### src/rtl/pong_pkg.sv
// Shared play-field constants and paddle controller types.
// The ball controller pulls PADDLE_HALF from here as well, so its
// +/-(PADDLE_HALF+1) collision window always tracks the drawn paddle.
package pong_pkg;

  localparam int unsigned HMAX        = 800;
  localparam int unsigned VMAX        = 525;
  localparam int unsigned HEIGHT      = 30;
  localparam int unsigned WIDTH       = 40;
  localparam int unsigned PIXEL_SIZE  = 16;
  localparam int unsigned TOP_POS_MIN = 1;
  localparam int unsigned BOT_POS_MAX = 30;
  localparam int unsigned PAD_INIT    = 15;
  localparam int unsigned PADDLE_HALF = 3;

  typedef enum logic [1:0] {
    IDLE = 2'd0,
    STEP = 2'd1,
    HOLD = 2'd2
  } paddle_state_e;

  typedef enum logic [1:0] {
    DIR_NONE = 2'd0,
    DIR_UP   = 2'd1,
    DIR_DOWN = 2'd2
  } paddle_dir_e;

  // Pressing both buttons cancels out.
  function automatic paddle_dir_e dir_decode(input logic up, input logic down);
    paddle_dir_e d;
    d = DIR_NONE;
    if (up && !down) d = DIR_UP;
    else if (down && !up) d = DIR_DOWN;
    return d;
  endfunction

endpackage

### src/rtl/pong_paddle_ctrl_if.sv
// Player-side paddle bus: buttons, game control and raster position in,
// paddle centre row and pixel-draw strobe out.
//   master : the paddle controller (drives o_Paddle_Pos / o_Draw_Paddle)
//   slave  : the game / VGA side that feeds buttons and raster counts
interface pong_paddle_ctrl_if #(
  parameter int unsigned HMAX   = pong_pkg::HMAX,
  parameter int unsigned VMAX   = pong_pkg::VMAX,
  parameter int unsigned HEIGHT = pong_pkg::HEIGHT
);

  localparam int unsigned H_W = $clog2(HMAX);
  localparam int unsigned V_W = $clog2(VMAX);
  localparam int unsigned P_W = $clog2(HEIGHT);

  logic           i_Up;
  logic           i_Down;
  logic           i_Enable;
  logic           i_Recenter;
  logic [H_W-1:0] i_H_count;
  logic [V_W-1:0] i_V_count;
  logic [P_W-1:0] o_Paddle_Pos;
  logic           o_Draw_Paddle;

  modport master (
    input  i_Up, i_Down, i_Enable, i_Recenter, i_H_count, i_V_count,
    output o_Paddle_Pos, o_Draw_Paddle
  );

  modport slave (
    output i_Up, i_Down, i_Enable, i_Recenter, i_H_count, i_V_count,
    input  o_Paddle_Pos, o_Draw_Paddle
  );

endinterface

### src/rtl/pong_debounce.sv
// Button conditioner: 2-flop synchroniser followed by a stability counter.
// The accepted level flips only after the synchronised input has disagreed
// with it for DEBOUNCE consecutive cycles (edge-to-level latency 2+DEBOUNCE).
//   i_Clk, i_Reset_n : clock, async active-low reset
//   i_Raw            : raw asynchronous button
//   o_Level          : registered debounced level
module pong_debounce #(
  parameter int unsigned DEBOUNCE = 250000
) (
  input  logic i_Clk,
  input  logic i_Reset_n,
  input  logic i_Raw,
  output logic o_Level
);

  localparam int unsigned C_W = (DEBOUNCE > 1) ? $clog2(DEBOUNCE) : 1;
  localparam logic [C_W-1:0] CNT_LAST = C_W'(DEBOUNCE - 1);

  logic           sync_q1;
  logic           sync_q2;
  logic [C_W-1:0] cnt_q;

  // Metastability guard.
  always_ff @(posedge i_Clk or negedge i_Reset_n) begin
    if (!i_Reset_n) begin
      sync_q1 <= 1'b0;
      sync_q2 <= 1'b0;
    end else begin
      sync_q1 <= i_Raw;
      sync_q2 <= sync_q1;
    end
  end

  // Any agreement with the accepted level restarts the stability count.
  always_ff @(posedge i_Clk or negedge i_Reset_n) begin
    if (!i_Reset_n) begin
      cnt_q   <= '0;
      o_Level <= 1'b0;
    end else if (sync_q2 == o_Level) begin
      cnt_q <= '0;
    end else if (cnt_q == CNT_LAST) begin
      cnt_q   <= '0;
      o_Level <= ~o_Level;
    end else begin
      cnt_q <= cnt_q + C_W'(1);
    end
  end

endmodule

### src/rtl/pong_paddle_ctrl.sv
// Paddle controller: debounces the up/down buttons, steps the paddle one
// cell per MOVE_SPEED+1 cycles while a direction is held, clamps it inside
// the field, recentres on request and raises the registered draw strobe.
//   i_Clk, i_Reset_n : clock, async active-low reset
//   bus (master)     : buttons, enable, recentre, raster counts in;
//                      o_Paddle_Pos (centre row), o_Draw_Paddle out
module pong_paddle_ctrl #(
  parameter int unsigned HMAX        = pong_pkg::HMAX,
  parameter int unsigned VMAX        = pong_pkg::VMAX,
  parameter int unsigned HEIGHT      = pong_pkg::HEIGHT,
  parameter int unsigned PIXEL_SIZE  = pong_pkg::PIXEL_SIZE,
  parameter int unsigned PADDLE_COL  = 5,
  parameter int unsigned PADDLE_HALF = pong_pkg::PADDLE_HALF,
  parameter int unsigned TOP_POS_MIN = pong_pkg::TOP_POS_MIN,
  parameter int unsigned BOT_POS_MAX = pong_pkg::BOT_POS_MAX,
  parameter int unsigned PAD_INIT    = pong_pkg::PAD_INIT,
  parameter int unsigned DEBOUNCE    = 250000,
  parameter int unsigned MOVE_SPEED  = 1250000
) (
  input  logic               i_Clk,
  input  logic               i_Reset_n,
  pong_paddle_ctrl_if.master bus
);

  import pong_pkg::*;

  localparam int unsigned H_W     = $clog2(HMAX);
  localparam int unsigned V_W     = $clog2(VMAX);
  localparam int unsigned P_W     = $clog2(HEIGHT);
  localparam int unsigned HX_W    = H_W + 1;
  localparam int unsigned VX_W    = V_W + 1;
  localparam int unsigned R_W     = (MOVE_SPEED > 1) ? $clog2(MOVE_SPEED) : 1;
  localparam int unsigned POS_MIN = TOP_POS_MIN + PADDLE_HALF;
  localparam int unsigned POS_MAX = BOT_POS_MAX - PADDLE_HALF;

  localparam logic [HX_W-1:0] H_LO      = HX_W'((PADDLE_COL - 1) * PIXEL_SIZE);
  localparam logic [HX_W-1:0] H_HI      = HX_W'(PADDLE_COL * PIXEL_SIZE);
  localparam logic [R_W-1:0]  RATE_LAST = R_W'(MOVE_SPEED - 1);

  // Elaboration guard: the paddle column must sit inside the play field.
  if (PADDLE_COL == 0 || PADDLE_COL > WIDTH) begin : g_bad_col
    $error("PADDLE_COL outside play field");
  end

  logic            up_lvl;
  logic            down_lvl;
  paddle_dir_e     dir;
  paddle_state_e   state_q, state_d;
  logic [P_W-1:0]  pos_q, pos_d;
  logic [R_W-1:0]  rate_q, rate_d;
  logic            draw_q, draw_d;
  logic [HX_W-1:0] h_ext;
  logic [VX_W-1:0] v_ext, pos_ext, v_lo, v_hi;

  pong_debounce #(.DEBOUNCE(DEBOUNCE)) u_db_up (
    .i_Clk     (i_Clk),
    .i_Reset_n (i_Reset_n),
    .i_Raw     (bus.i_Up),
    .o_Level   (up_lvl)
  );

  pong_debounce #(.DEBOUNCE(DEBOUNCE)) u_db_down (
    .i_Clk     (i_Clk),
    .i_Reset_n (i_Reset_n),
    .i_Raw     (bus.i_Down),
    .o_Level   (down_lvl)
  );

  assign dir = dir_decode(up_lvl, down_lvl);

  // State, position, rate counter and draw strobe registers.
  always_ff @(posedge i_Clk or negedge i_Reset_n) begin
    if (!i_Reset_n) begin
      state_q <= IDLE;
      pos_q   <= P_W'(PAD_INIT);
      rate_q  <= '0;
      draw_q  <= 1'b0;
    end else begin
      state_q <= state_d;
      pos_q   <= pos_d;
      rate_q  <= rate_d;
      draw_q  <= draw_d;
    end
  end

  // Movement sequencing; recentre wins over any step in the same cycle.
  always_comb begin
    state_d = state_q;
    pos_d   = pos_q;
    rate_d  = rate_q;
    if (bus.i_Recenter) begin
      state_d = IDLE;
      pos_d   = P_W'(PAD_INIT);
      rate_d  = '0;
    end else begin
      case (state_q)
        IDLE: begin
          if (bus.i_Enable && dir != DIR_NONE) state_d = STEP;
        end
        STEP: begin
          if (dir == DIR_UP && pos_q > P_W'(POS_MIN)) begin
            pos_d = pos_q - P_W'(1);
          end else if (dir == DIR_DOWN && pos_q < P_W'(POS_MAX)) begin
            pos_d = pos_q + P_W'(1);
          end
          rate_d  = '0;
          state_d = HOLD;
        end
        HOLD: begin
          if (dir == DIR_NONE || !bus.i_Enable) begin
            state_d = IDLE;
          end else if (rate_q == RATE_LAST) begin
            state_d = STEP;
          end else begin
            rate_d = rate_q + R_W'(1);
          end
        end
        default: state_d = IDLE;
      endcase
    end
  end

  // Draw window, evaluated one bit wider than the raster counts.
  always_comb begin
    h_ext   = HX_W'(bus.i_H_count);
    v_ext   = VX_W'(bus.i_V_count);
    pos_ext = VX_W'(pos_q);
    v_lo    = (pos_ext - VX_W'(PADDLE_HALF + 1)) * VX_W'(PIXEL_SIZE);
    v_hi    = (pos_ext + VX_W'(PADDLE_HALF)) * VX_W'(PIXEL_SIZE);
    draw_d  = (h_ext > H_LO) && (h_ext < H_HI) && (v_ext > v_lo) && (v_ext < v_hi);
  end

  assign bus.o_Paddle_Pos  = pos_q;
  assign bus.o_Draw_Paddle = draw_q;

endmodule

### src/flat_wrapper.sv
// flat-port wrapper written by rule: the top's interface ports become plain ports
module pong_paddle_ctrl_flat import pong_pkg::*;
#(
  parameter int unsigned HMAX        = pong_pkg::HMAX,
  parameter int unsigned VMAX        = pong_pkg::VMAX,
  parameter int unsigned HEIGHT      = pong_pkg::HEIGHT,
  parameter int unsigned PIXEL_SIZE  = pong_pkg::PIXEL_SIZE,
  parameter int unsigned PADDLE_COL  = 5,
  parameter int unsigned PADDLE_HALF = pong_pkg::PADDLE_HALF,
  parameter int unsigned TOP_POS_MIN = pong_pkg::TOP_POS_MIN,
  parameter int unsigned BOT_POS_MAX = pong_pkg::BOT_POS_MAX,
  parameter int unsigned PAD_INIT    = pong_pkg::PAD_INIT,
  parameter int unsigned DEBOUNCE    = 250000,
  parameter int unsigned MOVE_SPEED  = 1250000
)
  (i_Clk, i_Reset_n, bus_i_Up, bus_i_Down, bus_i_Enable, bus_i_Recenter, bus_i_H_count, bus_i_V_count, bus_o_Paddle_Pos, bus_o_Draw_Paddle);
  pong_paddle_ctrl_if #(.HMAX(HMAX), .VMAX(VMAX), .HEIGHT(HEIGHT)) bus_i ();
  input  logic i_Clk;
  input  logic i_Reset_n;
  input wire logic [$bits(bus_i.i_Up)-1:0] bus_i_Up;
  input wire logic [$bits(bus_i.i_Down)-1:0] bus_i_Down;
  input wire logic [$bits(bus_i.i_Enable)-1:0] bus_i_Enable;
  input wire logic [$bits(bus_i.i_Recenter)-1:0] bus_i_Recenter;
  input wire logic [$bits(bus_i.i_H_count)-1:0] bus_i_H_count;
  input wire logic [$bits(bus_i.i_V_count)-1:0] bus_i_V_count;
  output wire logic [$bits(bus_i.o_Paddle_Pos)-1:0] bus_o_Paddle_Pos;
  output wire logic [$bits(bus_i.o_Draw_Paddle)-1:0] bus_o_Draw_Paddle;
  assign bus_i.i_Up = bus_i_Up;
  assign bus_i.i_Down = bus_i_Down;
  assign bus_i.i_Enable = bus_i_Enable;
  assign bus_i.i_Recenter = bus_i_Recenter;
  assign bus_i.i_H_count = bus_i_H_count;
  assign bus_i.i_V_count = bus_i_V_count;
  assign bus_o_Paddle_Pos = bus_i.o_Paddle_Pos;
  assign bus_o_Draw_Paddle = bus_i.o_Draw_Paddle;
  pong_paddle_ctrl #(.HMAX(HMAX), .VMAX(VMAX), .HEIGHT(HEIGHT), .PIXEL_SIZE(PIXEL_SIZE), .PADDLE_COL(PADDLE_COL), .PADDLE_HALF(PADDLE_HALF), .TOP_POS_MIN(TOP_POS_MIN), .BOT_POS_MAX(BOT_POS_MAX), .PAD_INIT(PAD_INIT), .DEBOUNCE(DEBOUNCE), .MOVE_SPEED(MOVE_SPEED)) u_core (.i_Clk(i_Clk), .i_Reset_n(i_Reset_n), .bus(bus_i));
endmodule
### config.mk
export PLATFORM = asap7
export DESIGN_NAME = pong_paddle_ctrl_flat
export DESIGN_NICKNAME = d
export VERILOG_FILES = /design/src/rtl/pong_pkg.sv /design/src/rtl/pong_paddle_ctrl_if.sv /design/src/rtl/pong_debounce.sv /design/src/rtl/pong_paddle_ctrl.sv /design/src/flat_wrapper.sv
export SDC_FILE = /design/constraint.sdc
export NUM_CORES = 1
export LEC_CHECK = 0
export BUFFER_PORTS_ARGS = -buffer_cell BUFx4_ASAP7_75t_R
export CAP_MARGIN = 5
export CORE_ASPECT_RATIO = 1.4
export CORE_MARGIN = 2
export CORE_UTILIZATION = 47
export CORNER = WC
export DETAILED_ROUTE_END_ITERATION = 10
export PLACE_DENSITY_LB_ADDON = 0.2
export SYNTH_ARGS = -nofsm -noshare
export SYNTH_HDL_FRONTEND = slang
export SYNTH_SLANG_ARGS = --single-unit
### constraint.sdc
# times in ps, capacitances in fF
create_clock -name i_Clk -period 670 [get_ports i_Clk]
set_input_delay 100.5 -clock i_Clk [delete_from_list [all_inputs] [get_ports i_Clk]]
set_output_delay 100.5 -clock i_Clk [all_outputs]
set_load 2 [all_outputs]
==> flow_summary.rst, run 1 <==
.. list-table::
   :header-rows: 1

   * - Metric
     - Value
   * - Result of the run
     - completed
   * - Number of buffers inserted for hold repair after clock tree synthesis
     - 0
   * - Final Setup Violations
     - 0
   * - Start of the worst register-to-register path
     - u_core.u_db_up.cnt_q[2]$_DFF_PN0_
   * - Area growth, synth to finish
     - 18.2%
   * - Cell breakdown of the critical path
     - OR5x2, OR4x2, OR4x2, OR4x1, OR2x2, XOR2x2, AND2x4
   * - Antenna diodes
     - 0
   * - Buffers from clock root to sink, at most
     - 2
   * - Leak
     - roughly 710 nW
   * - Logic pwr share
     - 9.9%
   * - Largest stage delay on the critical path
     - between 100 and 150 ps
   * - Root buffer selected by CTS
     - BUFx4_ASAP7_75t_R
   * - Number of distinct library cell variants in the gate-level netlist after synthesis
     - 34
   * - Share of power burned in the clock network
     - 50.3%
   * - Avg Cell Area, Syn
     - 0.147 um2
   * - GR Util All Layers
     - 5.38%
   * - Internal
     - approximately 0.11 mW
   * - Actual transition at the worst max-transition pin
     - 188 ps
   * - Number of levels the H-tree was split into
     - 3
   * - Residual overflow from global routing
     - 0
   * - Initial drt markers
     - 95
   * - Floorplan core area
     - between 100 and 150 um2
   * - Proportion of netlist area held by the largest area contributor
     - 46.8%
   * - Vias in the first global route
     - 3,665
   * - Worst rel slew slack
     - approximately 40%
   * - Vias per inst
     - roughly 6.5
   * - Final critical-path share of the clock period
     - ~93%
   * - Number of nets in the finished design
     - 522
   * - Top post-synthesis cells by area
     - DFFASRHQNx1_ASAP7_75t_R 47%, AND3x1_ASAP7_75t_R 6.1%, NAND2x1_ASAP7_75t_R 5.8%
   * - Peak Freq
     - 1.60 GHz
   * - Mapped Cells
     - 391
   * - Slowest cell on the critical path
     - DFFASRHQNx1_ASAP7_75t_R
   * - Number of instances on the worst hold path
     - 1
   * - Number of synthesized register bits
     - 71
   * - Count of nets left with antenna violations after detail routing
     - 0
   * - Sum of net half-perimeters after detailed placement
     - roughly 730 um
   * - Placed insts
     - slightly below 600
   * - Most frequent cell on the critical path
     - OR4x2_ASAP7_75t_R
   * - Maximum ir drop on the vdd rail
     - between 800 and 900 uV
   * - Worst Path Max Fanout
     - 5
   * - Clock sink count
     - 71
   * - Wirelength per Cell
     - 1.63 um
   * - Die span in y
     - 17.1 um
   * - Startpoint of the lowest-slack hold path
     - bus_i_Up
   * - Overall via count from detail_route
     - 3,874
   * - Net switching share of the total power
     - 28.0%
   * - Endpoint of the worst hold-timing path
     - u_core.u_db_up.sync_q1$_DFF_PN0_
   * - Type of the worst setup path
     - reg2reg
   * - Global-route wire length before repair
     - 1640 um
   * - Boundary pin count
     - 32
   * - Setup crit end kind
     - register
   * - PwrDens
     - 2180 nW/um2
   * - Initial standard-cell utilization of the core
     - roughly half
   * - Final total power
     - roughly 0.15 mW
   * - Row Count
     - 47
   * - Final Non-Filler Cells
     - 595
   * - Reg power frac
     - 39.9%
   * - Slew Limit Fails
     - 0
   * - Final hold violation count
     - 0
   * - Yosys warnings
     - 1
   * - Setup fix buffers added after clock tree synthesis
     - 0
   * - Logic depth of the worst register-to-register path
     - 7
   * - Largest net degree at the start of global routing
     - between 50 and 60
   * - Total Negative Setup Slacks
     - 0 ps
   * - Quantity of gates resized following cts
     - 0
   * - Cell area after synthesis
     - 57.5 um2
   * - Dominant cell type by area after synthesis
     - DFFASRHQNx1_ASAP7_75t_R
   * - # port buffers
     - 31
   * - Startpoint class of the critical path
     - register
   * - Maximum clock skew at final layout
     - 6.71 ps
   * - Sequential cell area fraction in the yosys report
     - between 40% and 50%
   * - Proportion of layout cells with a drive suffix above 1
     - 27.7%
   * - Crit path time final
     - approximately 620 ps
   * - Number of buffers created by CTS
     - 9
   * - Data required time of the critical path
     - 731 ps
   * - Clock transition at path regs
     - 33 ps
   * - Tightest Hold Check Type
     - in2reg
   * - Drt drc
     - 0
   * - Source-to-sink clock delay at the later pin of the worst-skew pair
     - 91 ps
   * - RSZ-0062 raised after global routing
     - no
   * - Slack of the worst reg-to-reg path
     - 46 ps
   * - Data arrival time of the critical path
     - between 600 and 700 ps
   * - NetSw
     - 0.0414 mW
   * - RePlAce Congestion
     - approximately 0.53
   * - Max-capacitance violation count
     - 0
   * - Clock tree from TritonCTS
     - done
   * - Worst slack on hold paths
     - 18.7 ps
   * - Die extent in x
     - 13.3 um
   * - Final WL
     - 970 um
   * - Reg2Reg Capture Point
     - u_core.u_db_up.cnt_q[17]$_DFF_PN0_
   * - Total die area
     - roughly 230 um2
   * - Count of TritonRoute iterations in the first routing pass
     - 4
==> per-stage QoR <==
| stage | area, um2 | setup WS [ps] | util, % |
|---|---|---|---|
| after detailed placement | 65.9 | 53.1 | 55.9 |
| final | 67.9 | 45.8 | 57.6 |
| after global placement | 65.9 | 60.6 | 55.9 |
| after global routing | 67.9 | 34.9 | 57.6 |
| after floorplan | 60.5 | 57.1 | - |
| after CTS | 67.9 | 45.5 | 57.6 |
==> registers in the layout, summed over array words and instances, names as in the netlist <==
register                  cells
u_core.rate_q                21
u_core.bus.o_Draw_Paddle      1
u_core.u_db_down.o_Level      1
u_core.u_db_up.sync_q2        1
u_core.u_db_down.sync_q1      1
u_core.u_db_down.sync_q2      1
u_core.state_q                2
u_core.u_db_down.cnt_q       18
u_core.u_db_up.cnt_q         18
u_core.bus.o_Paddle_Pos       5
u_core.u_db_up.sync_q1        1
u_core.u_db_up.o_Level        1
==> worst max-delay path: cells and delay by family, from the launching register on <==
family	cells	cell delay (ps)
AND/OR/NAND/NOR	6	433
flip-flops	1	110
XOR/XNOR	1	51
==> worst max-delay path by stage <==
stage / cells after the start / endpoint / startpoint
2_1_floorplan: 7 / u_core.u_db_up.cnt_q[17]$_DFF_PN0_ / u_core.u_db_up.cnt_q[0]$_DFF_PN0_
3_3_place_gp: 7 / u_core.u_db_up.cnt_q[17]$_DFF_PN0_ / u_core.u_db_up.cnt_q[2]$_DFF_PN0_
3_5_place_dp: 7 / u_core.u_db_up.cnt_q[17]$_DFF_PN0_ / u_core.u_db_up.cnt_q[2]$_DFF_PN0_
4_1_cts: 7 / u_core.u_db_up.cnt_q[17]$_DFF_PN0_ / u_core.u_db_up.cnt_q[2]$_DFF_PN0_
5_1_grt: 7 / u_core.u_db_up.cnt_q[17]$_DFF_PN0_ / u_core.u_db_up.cnt_q[2]$_DFF_PN0_
6_report: 7 / u_core.u_db_up.cnt_q[17]$_DFF_PN0_ / u_core.u_db_up.cnt_q[2]$_DFF_PN0_
==> power groups by stage <==
stage	Clock, mW	Combinational [mW]	Sequential, mW
2_1_floorplan	0	0.00816	0.0608
5_1_grt	0.0790	0.0155	0.0590
3_5_place_dp	0	0.0145	0.0607
6_report	0.0744	0.0146	0.0590
4_1_cts	0.0753	0.0146	0.0590
3_3_place_gp	0	0.0144	0.0606
==> final cells by class <==
class | count | area, um2
clock inverters | 1 | 0.0729
inverters | 32 | 1.55
repair buffers | 35 | 3.46
tie cells | 71 | 3.11
clock buffers | 15 | 1.92
flip-flops and latches | 71 | 26.9
multi-input cells | 276 | 28.2
fillers | 648 | 50.0
well taps | 94 | 2.74
==> cell usage in the layout (no fill, tap or decap), drive strengths merged <==
cell and count:
AOI221 1, AO32 3, OA211 5, XOR2 14, BUF 50, MAJ 3, OAI21 13, AND4 8
AND2 25, AO22 2, OR4 19, AND5 2, OR3 32, OR2 16, NOR2 7, XNOR2 6
OA22 2, AOI211 3, TIEHI 71, INV 33, OA21 7, OR5 6, AO221 2, NOR3 1
DFFASRHQN 71, NAND2 38, AOI21 4, AO21 11, AND3 46
==> cell usage after synthesis, drive strengths merged <==
master,count
AND2,25
AND3,46
AND4,8
AND5,2
AO21,11
AO22,2
AO221,2
AO32,3
AOI21,4
AOI211,3
AOI221,1
BUF,11
DFFASRHQN,71
INV,32
MAJ,3
NAND2,38
NOR2,7
NOR3,1
OA21,7
OA211,5
OA22,2
OAI21,13
OR2,16
OR3,32
OR4,19
OR5,6
TIEHI,1
XNOR2,6
XOR2,14
==> per-layer routing <==
metal / track usage, % / wire length, um
M6: 0 / 0
M7: 0 / 0
M3: 11.4 / 514
M5: 1.99 / 34
M4: 1.43 / 65
M2: 11.3 / 357
==> cells by family after synthesis <==
group           Yosys count  share of synthesized area, %
xor+xnor                 20                          5.58
fa+ha+maj                 3                         0.685
simple gates            200                          32.0
other cells               1                        0.0761
compound gates           53                          10.7
flops                    71                          46.8
buf+inv                  43                          4.09
Power figures use the tool's default switching activity.
==> inputs of run 2 (changes only) <==
--- a/config.mk
+++ b/config.mk
@@ -13,6 +13,7 @@
 export CORNER = WC
 export DETAILED_ROUTE_END_ITERATION = 10
 export PLACE_DENSITY_LB_ADDON = 0.2
+export SKIP_LAST_GASP = 1
 export SYNTH_ARGS = -nofsm -noshare
 export SYNTH_HDL_FRONTEND = slang
 export SYNTH_SLANG_ARGS = --single-unit
==> constraint.sdc (replaced) <==
# times in ps, capacitances in fF
create_clock -name i_Clk -period 670 [get_ports i_Clk]
set_input_delay 67 -clock i_Clk [delete_from_list [all_inputs] [get_ports i_Clk]]
set_output_delay 67 -clock i_Clk [all_outputs]
set_load 2 [all_outputs]
==> run 2 against run 1 <==
  * Sequential power barely moved
  * Clock-buffer cell count fell by 5
  * Die area did not move
  * Non-clock buffer count rose by 4
  * First-iteration DRC count fell by 40%
  * Via count rose by 0.21%
  * Sequential share of layout area barely moved
  * Clock skew rose by 0.19 ps
  * Register-to-register slack got worse by 3 ps
  * Combinational power barely moved
==> flow_summary.rst, run 2 (synthesized netlist as in run 1, its figures left out) <==
.. list-table::
   :header-rows: 1

   * - Metric
     - Value
   * - Result of the run
     - completed
   * - Maximum clock skew at final layout
     - a little under 7 ps
   * - Total area of multi-input combinational cells
     - around 28 um2
   * - Drt drc
     - 0
   * - Final critical-path share of the clock period
     - between 90% and 100%
   * - Residual overflow from global routing
     - 0
   * - Final hold violation count
     - 0
   * - Vias in the first global route
     - 3,746
   * - Clock transition at path regs
     - 37 ps
   * - Slack of the worst reg-to-reg path
     - 43 ps
   * - Data arrival time of the critical path
     - about 700 ps
   * - Count of TritonRoute iterations in the first routing pass
     - 4
   * - Number of buffers created by CTS
     - 9
   * - Proportion of layout cells with a drive suffix above 1
     - 28.3%
   * - Antenna diodes
     - 0
   * - Floorplan core area
     - between 100 and 150 um2
   * - Clock sink count
     - 71
   * - # port buffers
     - 31
   * - Register with the most flip-flops
     - u_core.rate_q
   * - Design area
     - between 60 and 70 um2
   * - Cell breakdown of the critical path
     - OR5x2, OR4x2, OR4x2, OR4x1, OR2x2, XOR2x2, AND2x4
   * - Area used by sequential logic in the layout
     - 26.9 um2
   * - Global-route wire length before repair
     - 1630 um
   * - Buffers from clock root to sink, at most
     - 2
   * - Largest net degree at the start of global routing
     - 48
   * - Die span in y
     - 17.1 um
   * - Data required time of the critical path
     - 732 ps
   * - Actual transition at the worst max-transition pin
     - 176 ps
   * - Final WL
     - 961 um
   * - Slowest cell on the critical path
     - DFFASRHQNx1_ASAP7_75t_R
   * - Largest stage delay on the critical path
     - 111 ps
   * - Final Non-Filler Cells
     - 599
   * - Total Negative Setup Slacks
     - 0 ps
   * - RSZ-0062 raised after global routing
     - no
   * - Peak Freq
     - 1.59 GHz
   * - Largest registers
     - u_core.rate_q x21, u_core.u_db_down.cnt_q x18, u_core.u_db_up.cnt_q x18
   * - Slew Limit Fails
     - 0
   * - Overall via count from detail_route
     - 3,882
   * - RePlAce Congestion
     - around 0.52
   * - Number of levels the H-tree was split into
     - 3
   * - Worst rel slew slack
     - about 45%
   * - Die extent in x
     - 13.3 um
   * - Total of fill cells in the finished design
     - 634
   * - Max-capacitance violation count
     - 0
   * - Vias per inst
     - between 6 and 7
   * - Top Family by Delay on Critical Path
     - simple AND/OR/NAND/NOR gates
   * - Sum of net half-perimeters after detailed placement
     - 714 um
   * - Final Setup Violations
     - 0
   * - Worst slack on hold paths
     - 10.0 ps
   * - Commonest cells after routing, fill and taps aside
     - 71 x DFFASRHQNx1_ASAP7_75t_R, 71 x TIEHIx1_ASAP7_75t_R, 40 x AND3x1_ASAP7_75t_R, 40 x BUFx4_ASAP7_75t_R, 38 x NAND2x1_ASAP7_75t_R
   * - Boundary pin count
     - 32
   * - Placed insts
     - 579
   * - Count of buffer and inverter cells on the critical path
     - 0
   * - Worst Path Max Fanout
     - 5
   * - Final setup margin
     - approximately 43 ps
   * - Setup crit end kind
     - register
   * - Row Count
     - 47
   * - Maximum ir drop on the vdd rail
     - about 900 uV
   * - Source-to-sink clock delay at the later pin of the worst-skew pair
     - 92 ps
   * - Initial standard-cell utilization of the core
     - 48.8%
   * - GR Util All Layers
     - 5.32%
   * - Leak
     - 710 nW
   * - Core occupancy in the finished layout
     - 57.6%
   * - Startpoint class of the critical path
     - register
   * - Clock tree from TritonCTS
     - done
   * - Initial drt markers
     - 57
   * - Count of nets left with antenna violations after detail routing
     - 0
   * - Number of flip-flops in the largest register
     - 21
   * - Number of nets in the finished design
     - 526
   * - Area growth, synth to finish
     - 18.1%
   * - Most frequent cell on the critical path
     - OR4x2_ASAP7_75t_R
   * - Wirelength per Cell
     - 1.60 um
   * - Final total power
     - 0.138 mW
   * - PwrDens
     - 2030 nW/um2
   * - Crit path time final
     - 627 ps
   * - Total die area
     - 228 um2
   * - Instance area at placement
     - 65.9 um2
   * - Tightest Hold Check Type
     - in2reg
   * - Worst slack, placed
     - about 54 ps
   * - Type of the worst setup path
     - reg2reg
   * - Root buffer selected by CTS
     - BUFx4_ASAP7_75t_R
## run 2: changes by cell type in the layout (fill, tap and decap cells not counted)
cell / change
INVx6_ASAP7_75t_R: +1
BUFx2_ASAP7_75t_R: +3
INVx3_ASAP7_75t_R: +1
INVx4_ASAP7_75t_R: +3
BUFx10_ASAP7_75t_R: -1
BUFx8_ASAP7_75t_R: -3
## run 2: timing repair
item                       CTS  global route
hold buffers                 2             2
hold endpoints to repair     2             6
setup endpoints to repair    0             0
setup buffers                0             0
gates resized for setup      0             0
## run 2: worst register-to-register path, stage delays in order, from the launching register on
cell	delay, ps
DFFASRHQNx1_ASAP7_75t_R	111
OR5x2_ASAP7_75t_R	103
OR4x2_ASAP7_75t_R	87
OR4x2_ASAP7_75t_R	88
OR4x1_ASAP7_75t_R	83
OR2x2_ASAP7_75t_R	49
XOR2x2_ASAP7_75t_R	51
AND2x4_ASAP7_75t_R	26
## run 2: layout make-up
class                   instances  share of cell area (%)
tie cells                      71                    4.58
multi-input cells             276                    41.5
clock buffers                  10                    1.65
inverters                      32                    2.28
clock inverters                 6                   0.774
repair buffers                 39                    5.52
well taps                      94                    4.04
flip-flops and latches         71                    39.7
## run 2: path summary, 6_finish.rpt
kind,start,end,cells after the start
worst max register to register,u_core.u_db_up.cnt_q[2]$_DFF_PN0_,u_core.u_db_up.cnt_q[17]$_DFF_PN0_,7
max in group asynchronous,i_Reset_n,u_core.u_db_down.cnt_q[7]$_DFF_PN0_,3
worst min-delay path,bus_i_Up,u_core.u_db_up.sync_q1$_DFF_PN0_,2
min in group asynchronous,i_Reset_n,u_core.u_db_up.cnt_q[2]$_DFF_PN0_,2
worst min register to register,u_core.u_db_down.sync_q1$_DFF_PN0_,u_core.u_db_down.sync_q2$_DFF_PN0_,1
worst max-delay path,u_core.u_db_up.cnt_q[2]$_DFF_PN0_,u_core.u_db_up.cnt_q[17]$_DFF_PN0_,7
## run 2: report_power, final
| part | switching [mW] | total, mW | internal, mW |
|---|---|---|---|
| registers | 0.000771 | 0.0589 | 0.0580 |
| logic | 0.00814 | 0.0148 | 0.00615 |
| clock network | 0.0366 | 0.0641 | 0.0275 |
| total | 0.0455 | 0.138 | 0.0916 |
## run 2: metal layers
metal	vias up	global-route usage (%)	wire length, um
M1	1516	-	-
M2	2198	10.9	356
M5	0	1.77	31
M3	138	11.6	512
M7	-	0	0
M6	0	0	0
M4	30	1.43	59
==> inputs of run 3 (changes only) <==
--- a/config.mk
+++ b/config.mk
@@ -12,7 +12,7 @@
 export CORE_UTILIZATION = 47
 export CORNER = WC
 export DETAILED_ROUTE_END_ITERATION = 10
-export PLACE_DENSITY_LB_ADDON = 0.2
+export PLACE_DENSITY = 0.66
 export SKIP_LAST_GASP = 1
 export SYNTH_ARGS = -nofsm -noshare
 export SYNTH_HDL_FRONTEND = slang
==> run 3 against run 2 <==
  * Via count decreased by 0.64%
  * Total power is 0.22% lower
  * Final cell count unchanged
  * Clock power shrank 0.6%
  * Maximum frequency rose by 0.24%
  * Final area stayed put
  * Critical endpoint unchanged
  * Highest routed layer unchanged
==> flow_summary.rst, run 3 (synthesized netlist as in run 1, its figures left out) <==
.. list-table::
   :header-rows: 1

   * - Metric
     - Value
   * - Most used routing layer in global routing
     - M2
   * - Most frequent cell on the critical path
     - OR4x2_ASAP7_75t_R
   * - Vias per inst
     - 6.44
   * - Tightest Hold Check Type
     - in2reg
   * - Floorplan core area
     - 118 um2
   * - Data arrival time of the critical path
     - 687 ps
   * - Number of buffers created by CTS
     - 9
   * - Number of levels the H-tree was split into
     - 3
   * - Source-to-sink clock delay at the later pin of the worst-skew pair
     - 91 ps
   * - Final WL
     - just under 1000 um
   * - Total Negative Setup Slacks
     - 0 ps
   * - Setup crit end
     - u_core.u_db_up.cnt_q[17]$_DFF_PN0_
   * - M4 track utilization from global routing
     - under 10%
   * - Actual transition at the worst max-transition pin
     - 192 ps
   * - Row Count
     - 47
   * - Count of buffer and inverter cells on the critical path
     - 0
   * - Final Setup Violations
     - 0
   * - Quantity of gates resized following cts
     - 0
   * - Critical Path Start
     - u_core.u_db_up.cnt_q[2]$_DFF_PN0_
   * - PwrDens
     - 2030 nW/um2
   * - Cell breakdown of the critical path
     - OR5x2, OR4x2, OR4x2, OR4x1, OR2x2, XOR2x2, AND2x4
   * - Startpoint of the lowest-slack hold path
     - bus_i_Down
   * - Drt drc
     - 0
   * - Max-capacitance violation count
     - 0
   * - # port buffers
     - 31
   * - Type of the worst setup path
     - reg2reg
   * - Slack of the worst reg-to-reg path
     - 44 ps
   * - Total die area
     - 228 um2
   * - Clock tree from TritonCTS
     - done
   * - Die extent in x
     - between 10 and 15 um
   * - Worst Path Max Fanout
     - 5
   * - Global-route wire length before repair
     - 1640 um
   * - Clock transition at path regs
     - 36 ps
   * - Number of logic stages on the critical path including buffering
     - 7
   * - Residual overflow from global routing
     - 0
   * - Start of the worst register-to-register path
     - u_core.u_db_up.cnt_q[2]$_DFF_PN0_
   * - M3 usage in global routing
     - approximately 11%
   * - Largest stage delay on the critical path
     - 110 ps
   * - Commonest cells after routing, fill and taps aside
     - 71 x DFFASRHQNx1_ASAP7_75t_R, 71 x TIEHIx1_ASAP7_75t_R, 40 x AND3x1_ASAP7_75t_R, 40 x BUFx4_ASAP7_75t_R, 38 x NAND2x1_ASAP7_75t_R
   * - RSZ-0062 raised after global routing
     - no
   * - Proportion of layout cells with a drive suffix above 1
     - 28.3%
   * - Initial drt markers
     - ~150
   * - Antenna diodes
     - 0
   * - Area growth, synth to finish
     - 18.1%
   * - Instance area at placement
     - between 60 and 70 um2
   * - Reg2Reg Capture Point
     - u_core.u_db_up.cnt_q[17]$_DFF_PN0_
   * - Placed insts
     - around 580
   * - RePlAce Congestion
     - about 0.55
   * - Slew Limit Fails
     - 0
   * - GR Util All Layers
     - under 10%
   * - Final critical-path share of the clock period
     - 93.4%
   * - Final Non-Filler Cells
     - 599
   * - Final total power
     - 0.137 mW
   * - Sum of net half-perimeters after detailed placement
     - 723 um
   * - Initial standard-cell utilization of the core
     - 48.8%
   * - Number of nets in the finished design
     - about 530
   * - Register with the most flip-flops
     - u_core.rate_q
   * - Largest net degree at the start of global routing
     - 45
   * - Crit path time final
     - 626 ps
   * - Largest registers
     - u_core.rate_q x21, u_core.u_db_down.cnt_q x18, u_core.u_db_up.cnt_q x18
   * - Startpoint class of the critical path
     - register
   * - Slowest cell on the critical path
     - DFFASRHQNx1_ASAP7_75t_R
   * - Count of nets left with antenna violations after detail routing
     - 0
   * - Boundary pin count
     - 32
   * - Clock sink count
     - 71
   * - Die span in y
     - 17.1 um
   * - Vias in the first global route
     - 3,663
   * - GRT M2 Usage
     - 11.8%
   * - Logic depth of the worst register-to-register path
     - 7
   * - Count of TritonRoute iterations in the first routing pass
     - 4
   * - Setup crit end kind
     - register
   * - Top Family by Delay on Critical Path
     - simple AND/OR/NAND/NOR gates
   * - Result of the run
     - completed
   * - Data required time of the critical path
     - 731 ps
   * - Leak
     - 710 nW
   * - Wirelength per Cell
     - 1.64 um
   * - Worst rel slew slack
     - between 40 and 50%
   * - Root buffer selected by CTS
     - BUFx4_ASAP7_75t_R
   * - Maximum ir drop on the vdd rail
     - 1160 uV
   * - Overall via count from detail_route
     - 3,857
   * - Buffers from clock root to sink, at most
     - 2
   * - Maximum clock skew at final layout
     - 6.49 ps
   * - Final hold violation count
     - 0
   * - Design area
     - 67.9 um2
   * - Number of flip-flops in the largest register
     - 21
   * - Peak Freq
     - 1.60 GHz
[run 3: changes by cell type in the layout (fill, tap and decap cells not counted)]
cell               delta
INVx4_ASAP7_75t_R     +1
INVx5_ASAP7_75t_R     +1
INVx6_ASAP7_75t_R     -1
INVx3_ASAP7_75t_R     -1
[run 3: worst min path at each step]
stage                                             endpoint  slack, ps  depth (start not counted)
floorplan           u_core.bus.o_Paddle_Pos[0]$_DFFE_PN1P_         24                          0
global placement          u_core.u_db_up.sync_q2$_DFF_PN0_         69                          1
detailed placement        u_core.u_db_up.sync_q2$_DFF_PN0_         69                          1
CTS                      u_core.u_db_up.cnt_q[2]$_DFF_PN0_        0.2                          1
global route            u_core.u_db_down.sync_q1$_DFF_PN0_          3                          2
finish                  u_core.u_db_down.sync_q1$_DFF_PN0_         11                          2
[run 3: layer usage]
layer	wire [um]	vias to the layer above
M1	-	1516
M2	388	2181
M3	505	130
M4	50	30
M5	36	0
M6	0	0
M7	0	-
[run 3: cell type report]
cell class	instances	area, um2
Inverter	32	1.55
Multi-Input combinational cell	276	28.2
Clock buffer	10	1.12
Sequential cell	71	26.9
Timing Repair Buffer	39	3.75
Tap cell	94	2.74
Clock inverter	6	0.525
Fill cell	647	50.0
Tie cell	71	3.11
[run 3: repair_timing]
item / CTS / global route
setup buffers: 0 / 0
endpoints found under the hold margin: 2 / 10
endpoints found under the setup margin: 0 / 0
hold buffers: 2 / 2
[run 3: worst reg2reg max path: cells and delay by family, from the launching register on]
family                    cells  stage delay, ps
DFF                           1             110
and+or+nand+nor               6             434
xor gates and xnor gates      1              51
[run 3: through the flow]
stage	hold WS [ps]	setup slack, ps	util [%]
2_1_floorplan	24.2	57.1	-
6_report	10.9	44.5	57.6
3_3_place_gp	68.6	60.1	55.9
5_1_grt	3.48	32.5	57.6
4_1_cts	0.249	45.4	57.4
3_5_place_dp	68.5	54.9	55.9
[run 3: power breakdown]
part | internal, mW | switching [mW]
clock | 0.0274 | 0.0363
sequential | 0.0580 | 0.000754
combinational | 0.00615 | 0.00821
